### config.mk
export PLATFORM = asap7
export DESIGN_NAME = vend_credit_ctrl
export DESIGN_NICKNAME = d
export VERILOG_FILES = /design/src/rtl/vend_credit_ctrl_pkg.sv /design/src/rtl/vend_price_lut.sv /design/src/rtl/vend_credit_ctrl.sv
export SDC_FILE = /design/constraint.sdc
export NUM_CORES = 1
export LEC_CHECK = 0
export BUFFER_PORTS_ARGS = -buffer_cell BUFx2_ASAP7_75t_R
export CORE_ASPECT_RATIO = 1.1
export CORE_MARGIN = 1.2
export CORE_UTILIZATION = 40
export CORNER = BC
export CTS_CLUSTER_DIAMETER = 20
export DETAILED_ROUTE_END_ITERATION = 6
export PLACE_DENSITY = 0.74
export SETUP_SLACK_MARGIN = 2.0
export SYNTH_ARGS = -nofsm -noshare
export SYNTH_HDL_FRONTEND = slang
export SYNTH_HIERARCHICAL = 1
export SYNTH_MINIMUM_KEEP_SIZE = 0
export SYNTH_SLANG_ARGS = --single-unit
### constraint.sdc
# times in ps, capacitances in fF
create_clock -name clock -period 270 [get_ports clock]
set_input_delay 27 -clock clock [delete_from_list [all_inputs] [get_ports clock]]
set_output_delay 27 -clock clock [all_outputs]
set_load 1 [all_outputs]
### src/rtl/vend_credit_ctrl_pkg.sv
// ---------------------------------------------------------------------------
// vend_credit_ctrl_pkg : shared state encodings, product ids, default prices
// Revision 1.0
// ---------------------------------------------------------------------------
`default_nettype none

package vend_credit_ctrl_pkg;

  localparam logic [1:0] ST_IDLE   = 2'd0;
  localparam logic [1:0] ST_CREDIT = 2'd1;
  localparam logic [1:0] ST_VEND   = 2'd2;
  localparam logic [1:0] ST_CHANGE = 2'd3;

  localparam int PROD_SNACK  = 0;
  localparam int PROD_COFFEE = 1;
  localparam int PROD_DRINK  = 2;
  localparam int PROD_CANDY  = 3;

  // id0 in the LSBs: snack=3, coffee=4, drink=4, candy=3 base units
  localparam logic [15:0] DEFAULT_PRICE_VEC = {4'd3, 4'd4, 4'd4, 4'd3};

endpackage

`default_nettype wire

### src/rtl/vend_price_lut.sv
// ---------------------------------------------------------------------------
// vend_price_lut : combinational product id -> price lookup with id-valid flag
// Revision 1.0
// ---------------------------------------------------------------------------
`default_nettype none

module vend_price_lut
  import vend_credit_ctrl_pkg::*;
#(
  parameter int NUM_PROD = 4,
  parameter int SEL_W    = 2,
  parameter int CREDIT_W = 4,
  parameter logic [NUM_PROD*CREDIT_W-1:0] PRICE_VEC = DEFAULT_PRICE_VEC
) (
  input  logic [SEL_W-1:0]    sel_id,
  output logic [CREDIT_W-1:0] price,
  output logic                id_valid
);

  // Ids beyond NUM_PROD fall through with id_valid low and a zero price.
  always_comb begin
    price    = '0;
    id_valid = 1'b0;
    for (int i = 0; i < NUM_PROD; i++) begin
      if (int'(sel_id) == i) begin
        price    = PRICE_VEC[i*CREDIT_W +: CREDIT_W];
        id_valid = 1'b1;
      end
    end
  end

endmodule

`default_nettype wire

### src/rtl/vend_credit_ctrl.sv
// ---------------------------------------------------------------------------
// vend_credit_ctrl : coin credit, pricing, cancel/refund and change payout
// Revision 1.0
// ---------------------------------------------------------------------------
`default_nettype none

module vend_credit_ctrl
  import vend_credit_ctrl_pkg::*;
#(
  parameter int NUM_PROD   = 4,
  parameter int SEL_W      = 2,
  parameter int COIN_W     = 2,
  parameter int CREDIT_W   = 4,
  parameter int MAX_CREDIT = 5,
  parameter logic [NUM_PROD*CREDIT_W-1:0] PRICE_VEC = DEFAULT_PRICE_VEC
) (
  input  logic                clock,
  input  logic                reset,
  input  logic                coin_valid,
  input  logic [COIN_W-1:0]   coin_value,
  input  logic                sel_valid,
  input  logic [SEL_W-1:0]    sel_id,
  input  logic                cancel,
  output logic                vend_valid,
  output logic [SEL_W-1:0]    vend_id,
  input  logic                vend_ack,
  output logic                change_valid,
  input  logic                change_ready,
  output logic                coin_reject,
  output logic                sel_denied,
  output logic [CREDIT_W-1:0] credit,
  output logic [1:0]          state
);

  localparam int SUM_W = CREDIT_W + 1;

  logic [CREDIT_W-1:0] price;
  logic                price_valid;
  logic [SUM_W-1:0]    sum;
  logic                coin_ok;
  logic                sel_ok;

  vend_price_lut #(
    .NUM_PROD  (NUM_PROD),
    .SEL_W     (SEL_W),
    .CREDIT_W  (CREDIT_W),
    .PRICE_VEC (PRICE_VEC)
  ) u_price_lut (
    .sel_id   (sel_id),
    .price    (price),
    .id_valid (price_valid)
  );

  // One extra bit on the sum so an over-limit coin can never wrap into range.
  assign sum     = {1'b0, credit} + SUM_W'(coin_value);
  assign coin_ok = (coin_value != '0) && (sum <= SUM_W'(MAX_CREDIT));
  assign sel_ok  = price_valid && (credit >= price);

  always_ff @(posedge clock) begin
    if (reset) begin
      state        <= ST_IDLE;
      credit       <= '0;
      vend_valid   <= 1'b0;
      vend_id      <= '0;
      change_valid <= 1'b0;
      coin_reject  <= 1'b0;
      sel_denied   <= 1'b0;
    end else begin
      coin_reject <= 1'b0;
      sel_denied  <= 1'b0;
      case (state)
        ST_IDLE, ST_CREDIT: begin
          // cancel > sel > coin; every losing strobe is reported as refused
          if (cancel) begin
            coin_reject <= coin_valid;
            sel_denied  <= sel_valid;
            if (state == ST_CREDIT) begin
              state        <= ST_CHANGE;
              change_valid <= 1'b1;
            end
          end else if (sel_valid) begin
            coin_reject <= coin_valid;
            if (sel_ok) begin
              credit     <= credit - price;
              vend_id    <= sel_id;
              vend_valid <= 1'b1;
              state      <= ST_VEND;
            end else begin
              sel_denied <= 1'b1;
            end
          end else if (coin_valid) begin
            if (coin_ok) begin
              credit <= sum[CREDIT_W-1:0];
              state  <= ST_CREDIT;
            end else begin
              coin_reject <= 1'b1;
            end
          end
        end
        ST_VEND: begin
          coin_reject <= coin_valid;
          sel_denied  <= sel_valid;
          if (vend_ack) begin
            vend_valid <= 1'b0;
            if (credit != '0) begin
              state        <= ST_CHANGE;
              change_valid <= 1'b1;
            end else begin
              state <= ST_IDLE;
            end
          end
        end
        default: begin
          coin_reject <= coin_valid;
          sel_denied  <= sel_valid;
          // Last coin handshake drops change_valid and returns to IDLE together.
          if (change_valid && change_ready) begin
            credit <= credit - CREDIT_W'(1);
            if (credit == CREDIT_W'(1)) begin
              change_valid <= 1'b0;
              state        <= ST_IDLE;
            end
          end
        end
      endcase
    end
  end

endmodule

`default_nettype wire

### asap7_excerpts/config.mk
# From asap7/config.mk (excerpt)
# The design's config.mk overrides what is set with ?=.
export DONT_USE_CELLS          = *x1p*_ASAP7* *xp*_ASAP7*
export DONT_USE_CELLS          += SDF* ICG*
export MIN_ROUTING_LAYER       ?= M2
export MIN_CLK_ROUTING_LAYER   ?= M4
export MAX_ROUTING_LAYER       ?= M7
### asap7_excerpts/tech.lef
# From asap7/lef/asap7_tech_1x_201209.lef (excerpt)
LAYER M2
  TYPE ROUTING ;
  DIRECTION HORIZONTAL ;
  WIDTH 0.018 ;
  PITCH 0.045 0.036 ;
END M2
LAYER M3
  TYPE ROUTING ;
  DIRECTION VERTICAL ;
  PITCH 0.036 ;
  WIDTH 0.018 ;
END M3
LAYER M4
  TYPE ROUTING ;
  DIRECTION HORIZONTAL ;
  PITCH 0.048 ;
  WIDTH 0.024 ;
END M4
LAYER M5
  TYPE ROUTING ;
  DIRECTION VERTICAL ;
  PITCH 0.048 ;
  WIDTH 0.024 ;
END M5
LAYER M6
  TYPE ROUTING ;
  DIRECTION HORIZONTAL ;
  PITCH 0.064 ;
  WIDTH 0.032 ;
END M6
LAYER M7
  TYPE ROUTING ;
  DIRECTION VERTICAL ;
  PITCH 0.064 ;
  WIDTH 0.032 ;
  TYPE ROUTING ;
  DIRECTION VERTICAL ;
END M7
# From asap7/lef/asap7sc7p5t_28_R_1x_220121a.lef (excerpt)
SITE asap7sc7p5t
  CLASS CORE ;
  SIZE 0.054 BY 0.270 ;
END asap7sc7p5t
### asap7_excerpts/setRC.tcl
# From asap7/setRC.tcl (excerpt)
# Resistance in kohm and capacitance in fF, per um of wire. Final timing uses extracted values instead.
set_layer_rc -layer M2 -resistance 4.62311E-02 -capacitance 1.84542E-01
set_layer_rc -layer M3 -resistance 3.63251E-02 -capacitance 1.53955E-01
set_layer_rc -layer M4 -resistance 2.03083E-02 -capacitance 1.89434E-01
set_layer_rc -layer M5 -resistance 1.93005E-02 -capacitance 1.71593E-01
set_layer_rc -layer M6 -resistance 1.18619E-02 -capacitance 1.76146E-01
set_layer_rc -layer M7 -resistance 1.25311E-02 -capacitance 1.47030E-01
set_wire_rc -signal -resistance 3.23151E-02 -capacitance 1.73323E-01
set_wire_rc -clock -resistance 5.13971E-02 -capacitance 1.44549E-01
### asap7_excerpts/cells.lib
/* Parts of the Liberty data used for synthesis and timing (excerpt, values as in the source).
   Cells: for some kinds of gate, the type with the most total area after synthesis of the first
   run. It also covers part of the worst setup path after layout of the first run. Delay tables are
   given for some arcs of that path, cut to the rows and columns near its slews and loads. Of an
   arc's conditions, only those that set its delay on the path are kept. Units and nominal
   conditions, the same in each file, are given once. Everything else is left out. */
/* asap7/lib/NLDM/asap7sc7p5t_AO_RVT_FF_nldm_211120.lib.gz */
library (asap7sc7p5t_AO_RVT_FF_nldm_211120) {
  delay_model : table_lookup;
  capacitive_load_unit (1,ff);
  leakage_power_unit : "1pW";
  time_unit : "1ps";
  voltage_unit : "1V";
  nom_temperature : 0;
  nom_voltage : 0.77;
  operating_conditions (PVT_0P77V_0C) {
    process : 1;
    temperature : 0;
    voltage : 0.77;
  }
  lu_table_template (delay_template_7x7_x1) {
    variable_1 : input_net_transition;
    variable_2 : total_output_net_capacitance;
  }
  cell (AO21x2_ASAP7_75t_R) {
    area : 0.10206;
    pin (Y) {
      direction : output;
      function : "(A1 * A2) + (B)";
      timing () {
        related_pin : "B";
        timing_sense : positive_unate;
        timing_type : combinational;
        when : "(!A1 * A2)";
        cell_rise (delay_template_7x7_x1) {
          index_1 ("10, 20");
          index_2 ("2.88, 5.76, 11.52");
          values ( \
            "15.6574, 19.7166, 27.4601", \
            "18.2653, 22.3374, 30.0745" \
          );
        }
      }
    }
    pin (A1) {
      direction : input;
      capacitance : 0.619635;
      rise_capacitance : 0.619635;
      fall_capacitance : 0.612907;
    }
    pin (A2) {
      direction : input;
      capacitance : 0.635558;
      rise_capacitance : 0.635482;
      fall_capacitance : 0.635558;
    }
    pin (B) {
      direction : input;
      capacitance : 0.635811;
      rise_capacitance : 0.628616;
      fall_capacitance : 0.635811;
    }
  }
}
/* asap7/lib/NLDM/asap7sc7p5t_INVBUF_RVT_FF_nldm_220122.lib.gz */
library (asap7sc7p5t_INVBUF_RVT_FF_nldm_211120) {
  cell (INVx1_ASAP7_75t_R) {
    area : 0.04374;
    leakage_power () {
      value : 32.6162;
    }
    pin (Y) {
      direction : output;
      function : "!A";
    }
    pin (A) {
      direction : input;
      capacitance : 0.683716;
      rise_capacitance : 0.683678;
      fall_capacitance : 0.683716;
    }
  }
}
/* asap7/lib/NLDM/asap7sc7p5t_OA_RVT_FF_nldm_211120.lib.gz */
library (asap7sc7p5t_OA_RVT_FF_nldm_211120) {
  lu_table_template (delay_template_7x7_x1) {
    variable_1 : input_net_transition;
    variable_2 : total_output_net_capacitance;
  }
  cell (OA211x2_ASAP7_75t_R) {
    area : 0.11664;
    leakage_power () {
      value : 109.87;
    }
    pin (Y) {
      direction : output;
      function : "(A1 * B * C) + (A2 * B * C)";
    }
    pin (A1) {
      direction : input;
      capacitance : 0.541166;
      rise_capacitance : 0.536639;
      fall_capacitance : 0.541166;
    }
    pin (A2) {
      direction : input;
      capacitance : 0.570419;
      rise_capacitance : 0.570067;
      fall_capacitance : 0.570419;
    }
    pin (B) {
      direction : input;
      capacitance : 0.437017;
      rise_capacitance : 0.437017;
      fall_capacitance : 0.430291;
    }
    pin (C) {
      direction : input;
      capacitance : 0.447261;
      rise_capacitance : 0.447261;
      fall_capacitance : 0.439142;
    }
  }
  cell (OA21x2_ASAP7_75t_R) {
    area : 0.10206;
    pin (Y) {
      direction : output;
      function : "(A1 * B) + (A2 * B)";
      timing () {
        related_pin : "A1";
        timing_sense : positive_unate;
        timing_type : combinational;
        cell_rise (delay_template_7x7_x1) {
          index_1 ("5, 10");
          index_2 ("1.44, 2.88");
          values ( \
            "15.7801, 18.3333", \
            "17.2546, 19.8084" \
          );
        }
      }
    }
    pin (A1) {
      direction : input;
      capacitance : 0.618357;
      rise_capacitance : 0.61012;
      fall_capacitance : 0.618357;
    }
    pin (A2) {
      direction : input;
      capacitance : 0.64849;
      rise_capacitance : 0.64849;
      fall_capacitance : 0.648421;
    }
    pin (B) {
      direction : input;
      capacitance : 0.636321;
      rise_capacitance : 0.636321;
      fall_capacitance : 0.629252;
    }
  }
}
/* asap7/lib/NLDM/asap7sc7p5t_SIMPLE_RVT_FF_nldm_211120.lib.gz */
library (asap7sc7p5t_SIMPLE_RVT_FF_nldm_250407) {
  lu_table_template (delay_template_7x7) {
    variable_1 : input_net_transition;
    variable_2 : total_output_net_capacitance;
  }
  cell (AND2x2_ASAP7_75t_R) {
    area : 0.08748;
    pin (Y) {
      direction : output;
      function : "(A * B)";
      timing () {
        related_pin : "A";
        timing_sense : positive_unate;
        timing_type : combinational;
        cell_fall (delay_template_7x7) {
          index_1 ("5, 10, 20");
          index_2 ("1.44, 2.88");
          values ( \
            "14.7889, 17.0451", \
            "16.4898, 18.7461", \
            "19.8157, 22.0731" \
          );
        }
      }
    }
    pin (A) {
      direction : input;
      capacitance : 0.565527;
      rise_capacitance : 0.565527;
      fall_capacitance : 0.554236;
    }
    pin (B) {
      direction : input;
      capacitance : 0.577011;
      rise_capacitance : 0.576139;
      fall_capacitance : 0.577011;
    }
  }
  cell (FAx1_ASAP7_75t_R) {
    area : 0.20412;
    pin (CON) {
      direction : output;
      function : "(!A * !B) + (!A * !CI) + (!B * !CI)";
      timing () {
        related_pin : "CI";
        timing_sense : negative_unate;
        timing_type : combinational;
        when : "(!A * B)";
        cell_rise (delay_template_7x7) {
          index_1 ("5, 10, 20");
          index_2 ("1.44, 2.88");
          values ( \
            "17.357, 24.9282", \
            "18.8075, 26.4331", \
            "21.8717, 29.5052" \
          );
        }
      }
    }
    pin (SN) {
      direction : output;
      function : "(A * B * !CI) + (A * !B * CI) + (!A * B * CI) + (!A * !B * !CI)";
    }
    pin (A) {
      direction : input;
      capacitance : 2.04328;
      rise_capacitance : 2.04328;
      fall_capacitance : 2.0414;
    }
    pin (B) {
      direction : input;
      capacitance : 2.24198;
      rise_capacitance : 2.23871;
      fall_capacitance : 2.24198;
    }
    pin (CI) {
      direction : input;
      capacitance : 1.65129;
      rise_capacitance : 1.64904;
      fall_capacitance : 1.65129;
    }
  }
  cell (NAND2x1_ASAP7_75t_R) {
    area : 0.08748;
    cell_leakage_power : 73.0228;
    leakage_power () {
      value : 73.0228;
    }
    pin (Y) {
      direction : output;
      function : "(!A) + (!B)";
    }
    pin (A) {
      direction : input;
      capacitance : 1.07898;
      rise_capacitance : 1.07898;
      fall_capacitance : 1.04531;
    }
    pin (B) {
      direction : input;
      capacitance : 1.08055;
      rise_capacitance : 1.07894;
      fall_capacitance : 1.08055;
    }
  }
  cell (OR4x1_ASAP7_75t_R) {
    area : 0.10206;
    pin (Y) {
      direction : output;
      function : "(A) + (B) + (C) + (D)";
      timing () {
        related_pin : "D";
        timing_sense : positive_unate;
        timing_type : combinational;
        cell_fall (delay_template_7x7) {
          index_1 ("10, 20");
          index_2 ("2.88, 5.76");
          values ( \
            "33.85, 41.7729", \
            "35.3639, 43.2724" \
          );
        }
      }
    }
    pin (A) {
      direction : input;
      capacitance : 0.65693;
      rise_capacitance : 0.65693;
      fall_capacitance : 0.65538;
    }
    pin (B) {
      direction : input;
      capacitance : 0.613645;
      rise_capacitance : 0.602144;
      fall_capacitance : 0.613645;
    }
    pin (C) {
      direction : input;
      capacitance : 0.612334;
      rise_capacitance : 0.599666;
      fall_capacitance : 0.612334;
    }
    pin (D) {
      direction : input;
      capacitance : 0.630443;
      rise_capacitance : 0.61667;
      fall_capacitance : 0.630443;
    }
  }
}
/* asap7/lib/NLDM/asap7sc7p5t_SEQ_RVT_FF_nldm_220123.lib */
library (asap7sc7p5t_SEQ_RVT_FF_nldm_220123) {
  lu_table_template (delay_template_7x7) {
    variable_1 : input_net_transition;
    variable_2 : total_output_net_capacitance;
  }
  cell (DFFHQNx1_ASAP7_75t_R) {
    area : 0.2916;
    leakage_power () {
      value : 150.698;
    }
    pin (QN) {
      direction : output;
      function : "IQN";
      timing () {
        related_pin : "CLK";
        timing_sense : non_unate;
        timing_type : rising_edge;
        cell_fall (delay_template_7x7) {
          index_1 ("10, 20");
          index_2 ("0.72, 1.44, 2.88");
          values ( \
            "33.746, 37.3171, 43.095", \
            "36.461, 40.0331, 45.8049" \
          );
        }
      }
    }
    pin (CLK) {
      direction : input;
      capacitance : 0.52201;
      rise_capacitance : 0.517449;
      fall_capacitance : 0.52201;
    }
    pin (D) {
      direction : input;
      capacitance : 0.62135;
      rise_capacitance : 0.62135;
      fall_capacitance : 0.619256;
    }
    ff (IQN,IQNN) {
      clocked_on : "CLK";
      next_state : "!D";
    }
  }
}
---- Cells and area after synthesis of the first run, for the excerpt's cell types ----
instances and area
  cell type         number  area of all instances (sq um)
  DFFHQNx1          12      3.499
  OA211x2           10      1.166
  OA21x2            7       0.714
  INVx1             16      0.700
  NAND2x1           8       0.700
  AND2x2            7       0.612
  FAx1              3       0.612
  AO21x2            1       0.102
  OR4x1             1       0.102
  other types (24)  54      5.934
  all cells         119     14.143

---- Worst setup path after layout of the first run, arc by arc ----
Extracted parasitics: loads include the wires, and delays are computed at the effective capacitance, not at the whole load.
start of the path
  kind .................................... register -> register
  launch clock arrival .................... 29.8 ps
arc by arc
  cell type  pins       edge in and out  input wire delay (ps)  input slew (ps)  output load (fF)  arc delay (ps)
  DFFHQNx1   CLK -> QN  rise -> fall     0.0                    16.1             2.18              41.9
  BUFx3      A -> Y     fall -> fall     0.2                    21.7             1.87              17.7
  AND2x2     A -> Y     fall -> fall     0.3                    7.2              1.88              16.2
  FAx1       CI -> CON  fall -> rise     0.2                    8.5              1.79              20.1
  FAx1       CI -> CON  rise -> fall     0.2                    35.3             2.37              26.6
  MAJx2      C -> Y     fall -> fall     0.2                    35.8             1.88              26.7
  OR4x1      D -> Y     fall -> fall     0.1                    11.0             2.95              34.1
  NAND3x1    A -> Y     fall -> rise     0.2                    21.8             0.70              11.4
  AO21x2     B -> Y     rise -> rise     0.1                    16.0             3.30              17.7
  OA211x2    C -> Y     rise -> rise     0.2                    14.3             0.82              20.3
  OA21x2     A1 -> Y    rise -> rise     0.1                    8.2              0.76              15.5
at the end point
  arrival time ............................ 279.8 ps
  required time ........................... 293.6 ps
  setup slack ............................. 13.8 ps

==> results.json, run 1 <==
{
  "start_util_pct": 42.40,
  "numCtsBuffers": 3,
  "cts_max_level": 1,
  "n_antenna_cell": 0,
  "max_cap_viol_count": 0,
  "synth_cell_type_count": 33,
  "synth-xor-area-share_pct": 7.216,
  "syn_nets": 133,
  "startpoint": "credit[0]",
  "avgViaCountPerCell": 5.668,
  "clock_skew_ps": 2.066,
  "synth-compound-area-share_pct": 25.36,
  "drt_wl_total_um": 262,
  "syn_avg_cell_area_um2": 0.1188,
  "drive_above_1_share_pct": 48.57,
  "worst-r2r-cell-count": 10,
  "num-fill-cells": 194,
  "syn_inst": 119,
  "ff2ff_setup_slack_ps": 14,
  "clock.fmax_ghz": 3.903,
  "max-clock-path-buffers": 2,
  "grt_pass1_vias": 992,
  "die_area_um2": 69.68,
  "die_h_um": 8.636,
  "finalHoldViolations": 0,
  "yosysTopAreaCellShare_pct": 24.74,
  "synth-async-reset-ratio_pct": 0,
  "finalMaxSlewViolations": 0,
  "layout.nets": 155,
  "grt-ovfl-total": 0,
  "io_pins": 23,
  "cts_root_buffer": "BUFx2",
  "coreArea_um2": 33.36,
  "critPathCapture": "state[0]",
  "reg2reg_from": "credit[0]",
  "yosysWarnings": 33,
  "num_rows": 22,
  "wl_m3_um": 128,
  "cp.arrival_ps": 280,
  "die_width_um": 8.069,
  "clk_latency_ps": 30,
  "pwr-share-seq_pct": 36.2,
  "switching_power_mw": 0.08273,
  "m4_length_um": 15,
  "critPathRequiredTime_ps": 294,
  "crit_path_end_kind": "flip-flop",
  "vias": 1043,
  "synth_area_leader_cell": "DFFHQNx1",
  "synth_simple_gate_area_share_pct": 22.06,
  "tritoncts": "done",
  "grt_usage_pct": 4.692,
  "yosys_register_bits": 12,
  "drtAntennaViolNets": 0,
  "synthTopCellsByCount": "INVx1 (16), DFFHQNx1 (12), OA211x2 (10)",
  "drc": 0,
  "p_leak_nw": 10.63,
  "outcome": "completed",
  "setup_viol": 0,
  "start_kind": "flip-flop",
  "pwr-share-clk_pct": 19.4,
  "rsz0062_at_grt": "false",
  "irDropWorstVdd_uv": 6982,
  "synth_flop_cell": "DFFHQNx1",
  "tightest_slew_ps": 98.30,
  "crit_type": "flip-flop to flip-flop",
  "p_int_mw": 0.1579,
  "hpwl_um": 224.5,
  "drt-m2-wl_um": 101,
  "synth_most_common_cell": "INVx1",
  "finalWeightedCongestion": 0.4740,
  "reg2reg_to": "state[0]",
  "wire_per_inst_um": 1.424,
  "p_total_mw": 0.2407,
  "setup-tns-final_ps": 0,
  "hold_path_class": "primary input to flip-flop",
  "synth_comb_area_leader": "compound AO/OA/AOI/OAI gates",
  "power_density_nw_per_um2": 14370,
  "combPwrFrac_pct": 44.4,
  "min_period_ps": 256.2,
  "synth_area_um2": 14.14,
  "area_growth_pct": 18.45,
  "path_clk_slew_ps": 17,
  "ys_seq_area_share_pct": 24.74,
  "cts.sinks": 12,
  "swShare_pct": 34.37,
  "portBuffers": 22,
  "synth_fa_ha_area_share_pct": 6.186,
  "grt_max_degree": 17,
  "maxSlewHeadroom_pct": 69.28,
  "first_pass_iters": 3,
  "crit_fanout": 3,
  "timing.final.crit_share_pct": 94.90,
  "first_iter_violations": 22,
  "grt_pass1_wl_um": 430,
  "synth.area.top_cells": "DFFHQNx1 (25%), OA211x2 (8.2%), OA21x2 (5.1%)"
}
registers in the layout, indices dropped and copies added, names as in the netlist:
signal and flops:
credit 4, state 2, vend_id 2, change_valid 1
coin_reject 1, sel_denied 1, vend_valid 1
per-layer routing:
layer | vias to the layer above | track usage, % | share of wire [%]
M1 | 424 | - | -
M2 | 551 | 10.36 | 39
M3 | 51 | 8.979 | 49
M4 | 17 | 0.6362 | 5.7
M5 | 0 | 2.891 | 6.5
M6 | 0 | 0 | 0
M7 | - | 0 | 0
power groups by stage:
stage | Combinational, mW | Sequential, mW | Clock [mW]
after global placement | 0.105 | 0.0896 | 0
after floorplan | 0.0988 | 0.0841 | 0
after detailed placement | 0.106 | 0.0896 | 0
after CTS | 0.106 | 0.0874 | 0.0465
final | 0.107 | 0.0871 | 0.0467
after global routing | 0.112 | 0.0877 | 0.0495
kinds of logic after synthesis:
group	Yosys count
and+or+nand+nor	33
AOI/OAI and AO/OA	32
buffers and inverters	29
DFF	12
xor gates and xnor gates	6
adders and majority gates	5
other	2
critical path, stage by stage, from the launching register on:
cell and delay [ps]:
DFFHQNx1 42, BUFx3 18, AND2x2 16, FAx1 20
FAx1 27, MAJx2 27, OR4x1 34, NAND3x1 11
AO21x2 18, OA211x2 20, OA21x2 16
how the worst min path moves through the flow:
stage                      from       end  depth (start not counted)
after floorplan           reset  state[1]                          1
after global routing      reset  state[1]                          2
final                     reset  state[1]                          2
after global placement    reset  state[1]                          2
after detailed placement  reset  state[1]                          2
after CTS                 reset  state[1]                          2
cell type report:
| type | count | area, um2 | share of cell area [%] |
|---|---|---|---|
| clock buffers | 4 | 0.3353 | 2.002 |
| inverters | 19 | 0.9040 | 5.396 |
| multi-input cells | 76 | 8.602 | 51.35 |
| flip-flops and latches | 12 | 3.499 | 20.89 |
| well taps | 44 | 1.283 | 7.659 |
| tie cells | 2 | 0.08748 | 0.5222 |
| repair buffers | 27 | 2.041 | 12.18 |
placed cells by master (no fill, tap or decap), types with 2 or more instances in the layout:
cell      Yosys  routed
BUFx3         2       5
INVx1        16      16
AO21x1        2       2
OAI21x1       6       6
AOI21x1       2       2
AND4x2        3       3
FAx1          3       3
OR3x1         3       3
XOR2x2        2       2
MAJx2         2       2
BUFx2         4      25
OA211x2      10      10
AND2x2        7       7
INVx2         2       2
OA21x2        7       7
XNOR2x1       3       3
AO32x1        3       3
NAND2x1       8       8
AND3x1        4       4
NOR2x1        3       3
DFFHQNx1     12      12
metrics by stage:
stage               instances  utilization [%]  setup slack (ps)  area, um2  hold slack (ps)
finish                    184            50.22             13.77      16.75            5.001
global route              184            50.22             7.068      16.75            3.947
CTS                       183            49.96             11.41      16.66            5.410
detailed placement        179            48.95             2.579      16.33            39.96
global placement          179            48.95             7.630      16.33            39.76
floorplan                 119                -             3.168      14.14            21.73
timing repair:
item                       4_1_cts  5_1_grt
hold buffers                     0        0
resized for setup                0        0
setup endpoints to repair        0        1
setup buffers                    0        1
Power figures use the tool's default switching activity.
==> inputs of run 2 (changes only) <==
- SYNTH_HIERARCHICAL: 1 -> unset
- SYNTH_MINIMUM_KEEP_SIZE: 0 -> unset
==> run 2 against run 1 <==
  * Core utilization shrank 0.18 points
  * Cell area is 0.61% higher
  * Critical endpoint is now credit[1]
  * Synthesized area increased by 3.2%
  * Clock power up 4%
  * Final cell count rose by 0.54%
  * Clock skew barely moved
  * Largest cell class unchanged
  * Maximum frequency up 3.9%
  * Die area up 2.3%
  * Power increased by 34%
  * Routed wire length is 12% higher
  * Via count rose by 15%
==> results.json, run 2 <==
{
  "synth_flop_cell": "DFFHQNx1",
  "io_pins": 23,
  "reg2reg_from": "credit[0]",
  "first_iter_violations": 33,
  "pwr-share-seq_pct": 32.7,
  "ys_seq_area_share_pct": 23.98,
  "min_period_ps": 246.7,
  "crit_path_end_kind": "flip-flop",
  "grt_pass1_wl_um": 483,
  "die_h_um": 8.735,
  "drt-m2-wl_um": 117,
  "tightest_slew_ps": 64.94,
  "die_width_um": 8.159,
  "portBuffers": 22,
  "drive_above_1_share_pct": 41.84,
  "synth_area_um2": 14.60,
  "num_rows": 22,
  "path_clk_slew_ps": 18,
  "hpwl_um": 232.8,
  "combPwrFrac_pct": 52.3,
  "m4_length_um": 22,
  "p_total_mw": 0.3233,
  "largest_reg_flops": 4,
  "clock.fmax_ghz": 4.053,
  "crit_fanout": 8,
  "swShare_pct": 38.86,
  "tritoncts": "done",
  "synth.area.top_cells": "DFFHQNx1 (24%), AND3x1 (6.0%), OA211x2 (5.6%)",
  "layout.nets": 154,
  "coreArea_um2": 33.68,
  "reg2reg_to": "credit[1]",
  "synth_area_leader_cell": "DFFHQNx1",
  "outcome": "completed",
  "yosys_register_bits": 12,
  "first_pass_iters": 2,
  "rsz0062_at_grt": "false",
  "maxSlewHeadroom_pct": 79.71,
  "die_area_um2": 71.27,
  "cts_setup_buffers": 0,
  "most-common-layout-cells": "BUFx2 (25), INVx1 (12), DFFHQNx1 (12)",
  "busiest_layer": "M2",
  "cts_root_buffer": "BUFx2",
  "power_density_nw_per_um2": 19180,
  "grt_util_m3_pct": 10.21,
  "grt_usage_pct": 5.114,
  "setup-tns-final_ps": 0,
  "vias": 1197,
  "yosysTopAreaCellShare_pct": 23.98,
  "synth_cell_type_count": 33,
  "syn_nets": 135,
  "syn_avg_cell_area_um2": 0.1187,
  "switching_power_mw": 0.1256,
  "drt_wl_total_um": 293,
  "cts.sinks": 12,
  "hold_path_depth": 2,
  "worstHoldStart": "reset",
  "synth-async-reset-ratio_pct": 0,
  "grtUsagem2_pct": 11.11,
  "holdWs_ps": 9.694,
  "cts_resized": 0,
  "yosysWarnings": 1,
  "whs_endpoint": "change_valid",
  "layout_setup_ws_ps": 23.28,
  "cts_max_level": 1,
  "finalWeightedCongestion": 0.4867,
  "irDropWorstVdd_uv": 7424,
  "grt_pass1_vias": 1119,
  "finalMaxSlewViolations": 0,
  "reg_top3": "credit x4, state x2, vend_id x2",
  "clk_latency_ps": 31,
  "avgViaCountPerCell": 6.470,
  "numCtsBuffers": 3,
  "final_common_cell": "BUFx2",
  "cp.arrival_ps": 271,
  "n_antenna_cell": 0,
  "timing.final.crit_share_pct": 91.38,
  "critPathRequiredTime_ps": 294,
  "drtAntennaViolNets": 0,
  "wl_m3_um": 141,
  "start_util_pct": 43.33,
  "ff2ff_setup_slack_ps": 23,
  "max-clock-path-buffers": 2,
  "pwr-share-clk_pct": 15.0,
  "syn_inst": 123,
  "cts_hold_buf": 0,
  "drc": 0,
  "wire_per_inst_um": 1.584,
  "crit_type": "flip-flop to flip-flop",
  "grt-ovfl-total": 0,
  "start_kind": "flip-flop",
  "finalHoldViolations": 0,
  "p_int_mw": 0.1977,
  "hold_path_class": "primary input to flip-flop",
  "clock_skew_ps": 2.024,
  "p_leak_nw": 10.15,
  "max_cap_viol_count": 0,
  "dp_worst_setup_slack_ps": 19.47,
  "setup_viol": 0,
  "grt_max_degree": 13,
  "use_m4_pct": 1.197,
  "area_growth_pct": 15.48,
  "synthTopCellsByCount": "DFFHQNx1 (12), INVx1 (12), AND3x1 (10)",
  "regMostFlops": "credit",
  "worst-r2r-cell-count": 8
}
-- run 2: how the worst max path moves through the flow --
| stage | cells after the start | end | slack, ps | startpoint |
|---|---|---|---|---|
| after global placement | 8 | credit[1] | 25 | credit[0] |
| after floorplan | 10 | credit[1] | 16 | credit[0] |
| after global routing | 8 | credit[1] | 16 | credit[0] |
| after CTS | 8 | credit[1] | 24 | credit[0] |
| final | 8 | credit[1] | 23 | credit[0] |
| after detailed placement | 8 | credit[1] | 19 | credit[0] |
-- run 2: power by group through the flow --
stage          Sequential [mW]  Clock, mW  Combinational (mW)
3_3_place_gp             0.108          0               0.168
4_1_cts                  0.105     0.0489               0.169
5_1_grt                  0.107     0.0515               0.177
2_1_floorplan           0.0950          0               0.168
6_report                 0.106     0.0485               0.169
3_5_place_dp             0.108          0               0.169
-- run 2: logic make-up (layout without fill, tap and decap cells) --
logic type,after synthesis,after routing,share of synthesized area [%]
DFF,12,12,23.98
and+or+nand+nor,45,45,28.87
AOI/OAI and AO/OA,35,35,28.37
xor gates and xnor gates,3,3,3.297
buffers and inverters,26,44,13.19
adders and majority gates,2,2,2.298
-- run 2: worst max-delay path: stages, from the launching register on --
cell and delay [ps]:
DFFHQNx1 43, INVx2 8, AND2x2 17, FAx1 49, MAJx2 28, AND3x2 16
OA211x2 34, OA211x2 35, AOI21x1 9
-- run 2: layer usage --
| metal | share of wire [%] | up-vias |
|---|---|---|
| M1 | - | 464 |
| M2 | 40 | 638 |
| M6 | 0 | 0 |
| M3 | 48 | 82 |
| M7 | 0 | - |
| M4 | 7.5 | 13 |
| M5 | 4.1 | 0 |
-- run 2: per-stage QoR --
step / utilization, % / cells / area [um2]
global placement: 49.05 / 181 / 16.52
finish: 50.04 / 185 / 16.85
detailed placement: 49.05 / 181 / 16.52
global route: 50.04 / 185 / 16.85
CTS: 50.04 / 185 / 16.85
floorplan: - / 123 / 14.59
-- run 2: area by class of cell --
class / instances / area (um2)
flip-flops and latches: 12 / 3.499
clock buffers: 4 / 0.3353
fillers: 189 / 16.83
well taps: 44 / 1.283
inverters: 15 / 0.6998
repair buffers: 25 / 1.866
multi-input cells: 85 / 9.171
==> inputs of run 3 (changes only) <==
- ABC_AREA: unset -> 1
- PLACE_DENSITY: 0.74 -> 0.73
==> run 3 against run 2 <==
  * Global-route usage increased by 0.083 points
  * Routed wire length is 7.8% higher
  * Synthesized area rose by 19%
  * Clock skew down 0.17 ps
  * Cell area rose by 18%
==> results.json, run 3 <==
{
  "drc": 0,
  "finalWeightedCongestion": 0.4884,
  "yosysWarnings": 1,
  "die_width_um": 8.682,
  "reg2reg_from": "credit[1]",
  "cts_hold_buf": 0,
  "die_area_um2": 80.83,
  "drt_wl_total_um": 316,
  "clock_skew_ps": 1.849,
  "start_kind": "flip-flop",
  "synth_area_leader_cell": "DFFHQNx1",
  "crit_slowest_cell": "FAx1",
  "tightest_slew_ps": 76.97,
  "final_common_cell": "INVx1",
  "n_antenna_cell": 0,
  "critPathRequiredTime_ps": 291,
  "cts_max_level": 1,
  "postPlaceCellArea_um2": 19.68,
  "reg2reg_to": "credit[1]",
  "power_density_nw_per_um2": 16200,
  "timing.final.crit_share_pct": 90.92,
  "clk_latency_ps": 30,
  "drtAntennaViolNets": 0,
  "syn_inst": 153,
  "cts_setup_buffers": 0,
  "grt_max_degree": 13,
  "cp.arrival_ps": 267,
  "first_iter_violations": 16,
  "synth-async-reset-ratio_pct": 0,
  "synthTopCellsByCount": "INVx1 (26), NAND2x1 (19), OAI21x1 (17)",
  "finalHoldViolations": 0,
  "hold_path_class": "primary input to flip-flop",
  "largest_reg_flops": 4,
  "finalMaxSlewViolations": 0,
  "yosys_register_bits": 12,
  "wire_per_inst_um": 1.417,
  "avgViaCountPerCell": 5.605,
  "max-clock-path-buffers": 2,
  "hpwl_um": 264.8,
  "worst-r2r-cell-count": 9,
  "num_rows": 25,
  "most-common-layout-cells": "INVx1 (26), BUFx2 (25), NAND2x1 (19)",
  "drive_above_1_share_pct": 33.53,
  "crit_fanout": 4,
  "synth_area_um2": 17.37,
  "numCtsBuffers": 3,
  "rsz0062_at_grt": "false",
  "synth_flop_cell": "DFFHQNx1",
  "io_pins": 23,
  "coreArea_um2": 41.92,
  "regMostFlops": "credit",
  "p_leak_nw": 11.85,
  "cts.sinks": 12,
  "grt-ovfl-total": 0,
  "num-fill-cells": 220,
  "cts_resized": 0,
  "grt_pass1_wl_um": 545,
  "ys_seq_area_share_pct": 20.15,
  "tritoncts": "done",
  "irDropWorstVdd_uv": 2411,
  "grt_usage_pct": 5.197,
  "path_cells": "INVx1 -> FAx1 -> AOI21x1 -> INVx1 -> NAND2x1 -> OAI21x1 -> NAND2x1 -> OAI21x1 -> AOI21x1",
  "layout.nets": 187,
  "start_util_pct": 41.43,
  "crit_path_end_kind": "flip-flop",
  "worstHoldStart": "reset",
  "outcome": "completed",
  "area_growth_pct": 14.61,
  "path_clk_slew_ps": 17,
  "whs_endpoint": "credit[2]",
  "vias": 1250,
  "crit_type": "flip-flop to flip-flop",
  "hold_path_depth": 2,
  "grt_pass1_vias": 1221,
  "max_cap_viol_count": 0,
  "max_stage_delay_ps": 65,
  "ff2ff_setup_slack_ps": 25,
  "syn_avg_cell_area_um2": 0.1135,
  "min_period_ps": 245.5,
  "portBuffers": 22,
  "setup_viol": 0,
  "die_h_um": 9.310,
  "yosysTopAreaCellShare_pct": 20.15,
  "clock.fmax_ghz": 4.074,
  "maxSlewHeadroom_pct": 75.95,
  "final_area_um2": 19.90,
  "reg_top3": "credit x4, state x2, vend_id x2",
  "first_pass_iters": 3,
  "setup-tns-final_ps": 0,
  "synth.area.top_cells": "DFFHQNx1 (20%), OAI21x1 (11%), NAND2x1 (9.6%)",
  "cts_root_buffer": "BUFx2",
  "syn_nets": 165,
  "synth_cell_type_count": 30,
  "synth_most_common_cell": "INVx1"
}
## run 3: changes by cell type after synthesis, moves of 4 or more
cell,before,now
OA21x2,8,4
AOI21x1,4,13
NAND2x1,8,19
NOR2x2,0,5
NOR2x1,6,10
OR3x1,7,1
OAI21x1,3,17
AND3x1,10,4
INVx1,12,26
## run 3: area by class of cell
type / count / area, um2 / share of cell area, %
repair buffers: 23 / 1.691 / 8.498
inverters: 32 / 1.531 / 7.692
flip-flops and latches: 12 / 3.499 / 17.58
clock buffers: 3 / 0.2187 / 1.099
multi-input cells: 103 / 11.50 / 57.80
well taps: 50 / 1.458 / 7.326
## run 3: critical path: cells and delay by family (launching register included)
family / cells / cell delay [ps]
adder cells (fa/ha/maj): 1 / 65
AO/OA/AOI/OAI: 4 / 53
flip-flops: 1 / 51
AND/OR/NAND/NOR: 2 / 35
buffers and inverters: 2 / 32
## run 3: cells by family after synthesis
| family | share of synthesized area [%] |
|---|---|
| compound gates | 29.05 |
| xor+xnor | 2.771 |
| fa+ha+maj | 1.175 |
| buf+inv | 13.60 |
| flops | 20.15 |
| simple gates | 33.25 |
## run 3: through the flow
step	total power, mW	util (%)	hold WS, ps	setup WS, ps	instances
finish	0.3225	47.48	14.09	24.51	223
global route	0.3364	47.48	14.16	10.33	223
CTS	0.3241	47.48	13.53	24.27	223
detailed placement	0.2887	46.96	45.91	23.86	220
global placement	0.2878	46.96	45.79	28.76	220
floorplan	0.2730	-	34.93	29.19	153
## run 3: report_power, final
part           total (mW)  internal [mW]  leakage, nW  switching (mW)
combinational       0.183         0.0738         9.77           0.109
clock              0.0370         0.0151        0.130          0.0219
sequential          0.103         0.0849         1.95          0.0177
## run 3: worst max path at each step
stage	from	end	slack (ps)	depth (start not counted)
CTS	credit[1]	credit[2]	24	9
floorplan	credit[0]	credit[3]	29	11
global placement	credit[1]	credit[3]	29	9
global route	credit[1]	credit[0]	10	9
detailed placement	credit[1]	credit[3]	24	9
finish	credit[1]	credit[1]	25	9
## run 3: routing by layer
| metal | routed length (um) | vias up | GRT usage, % |
|---|---|---|---|
| M7 | 0 | - | 0 |
| M6 | 0 | 0 | 0 |
| M5 | 13 | 0 | 2.459 |
| M4 | 30 | 11 | 1.550 |
| M3 | 146 | 65 | 9.822 |
| M2 | 125 | 654 | 11.48 |
| M1 | - | 520 | - |
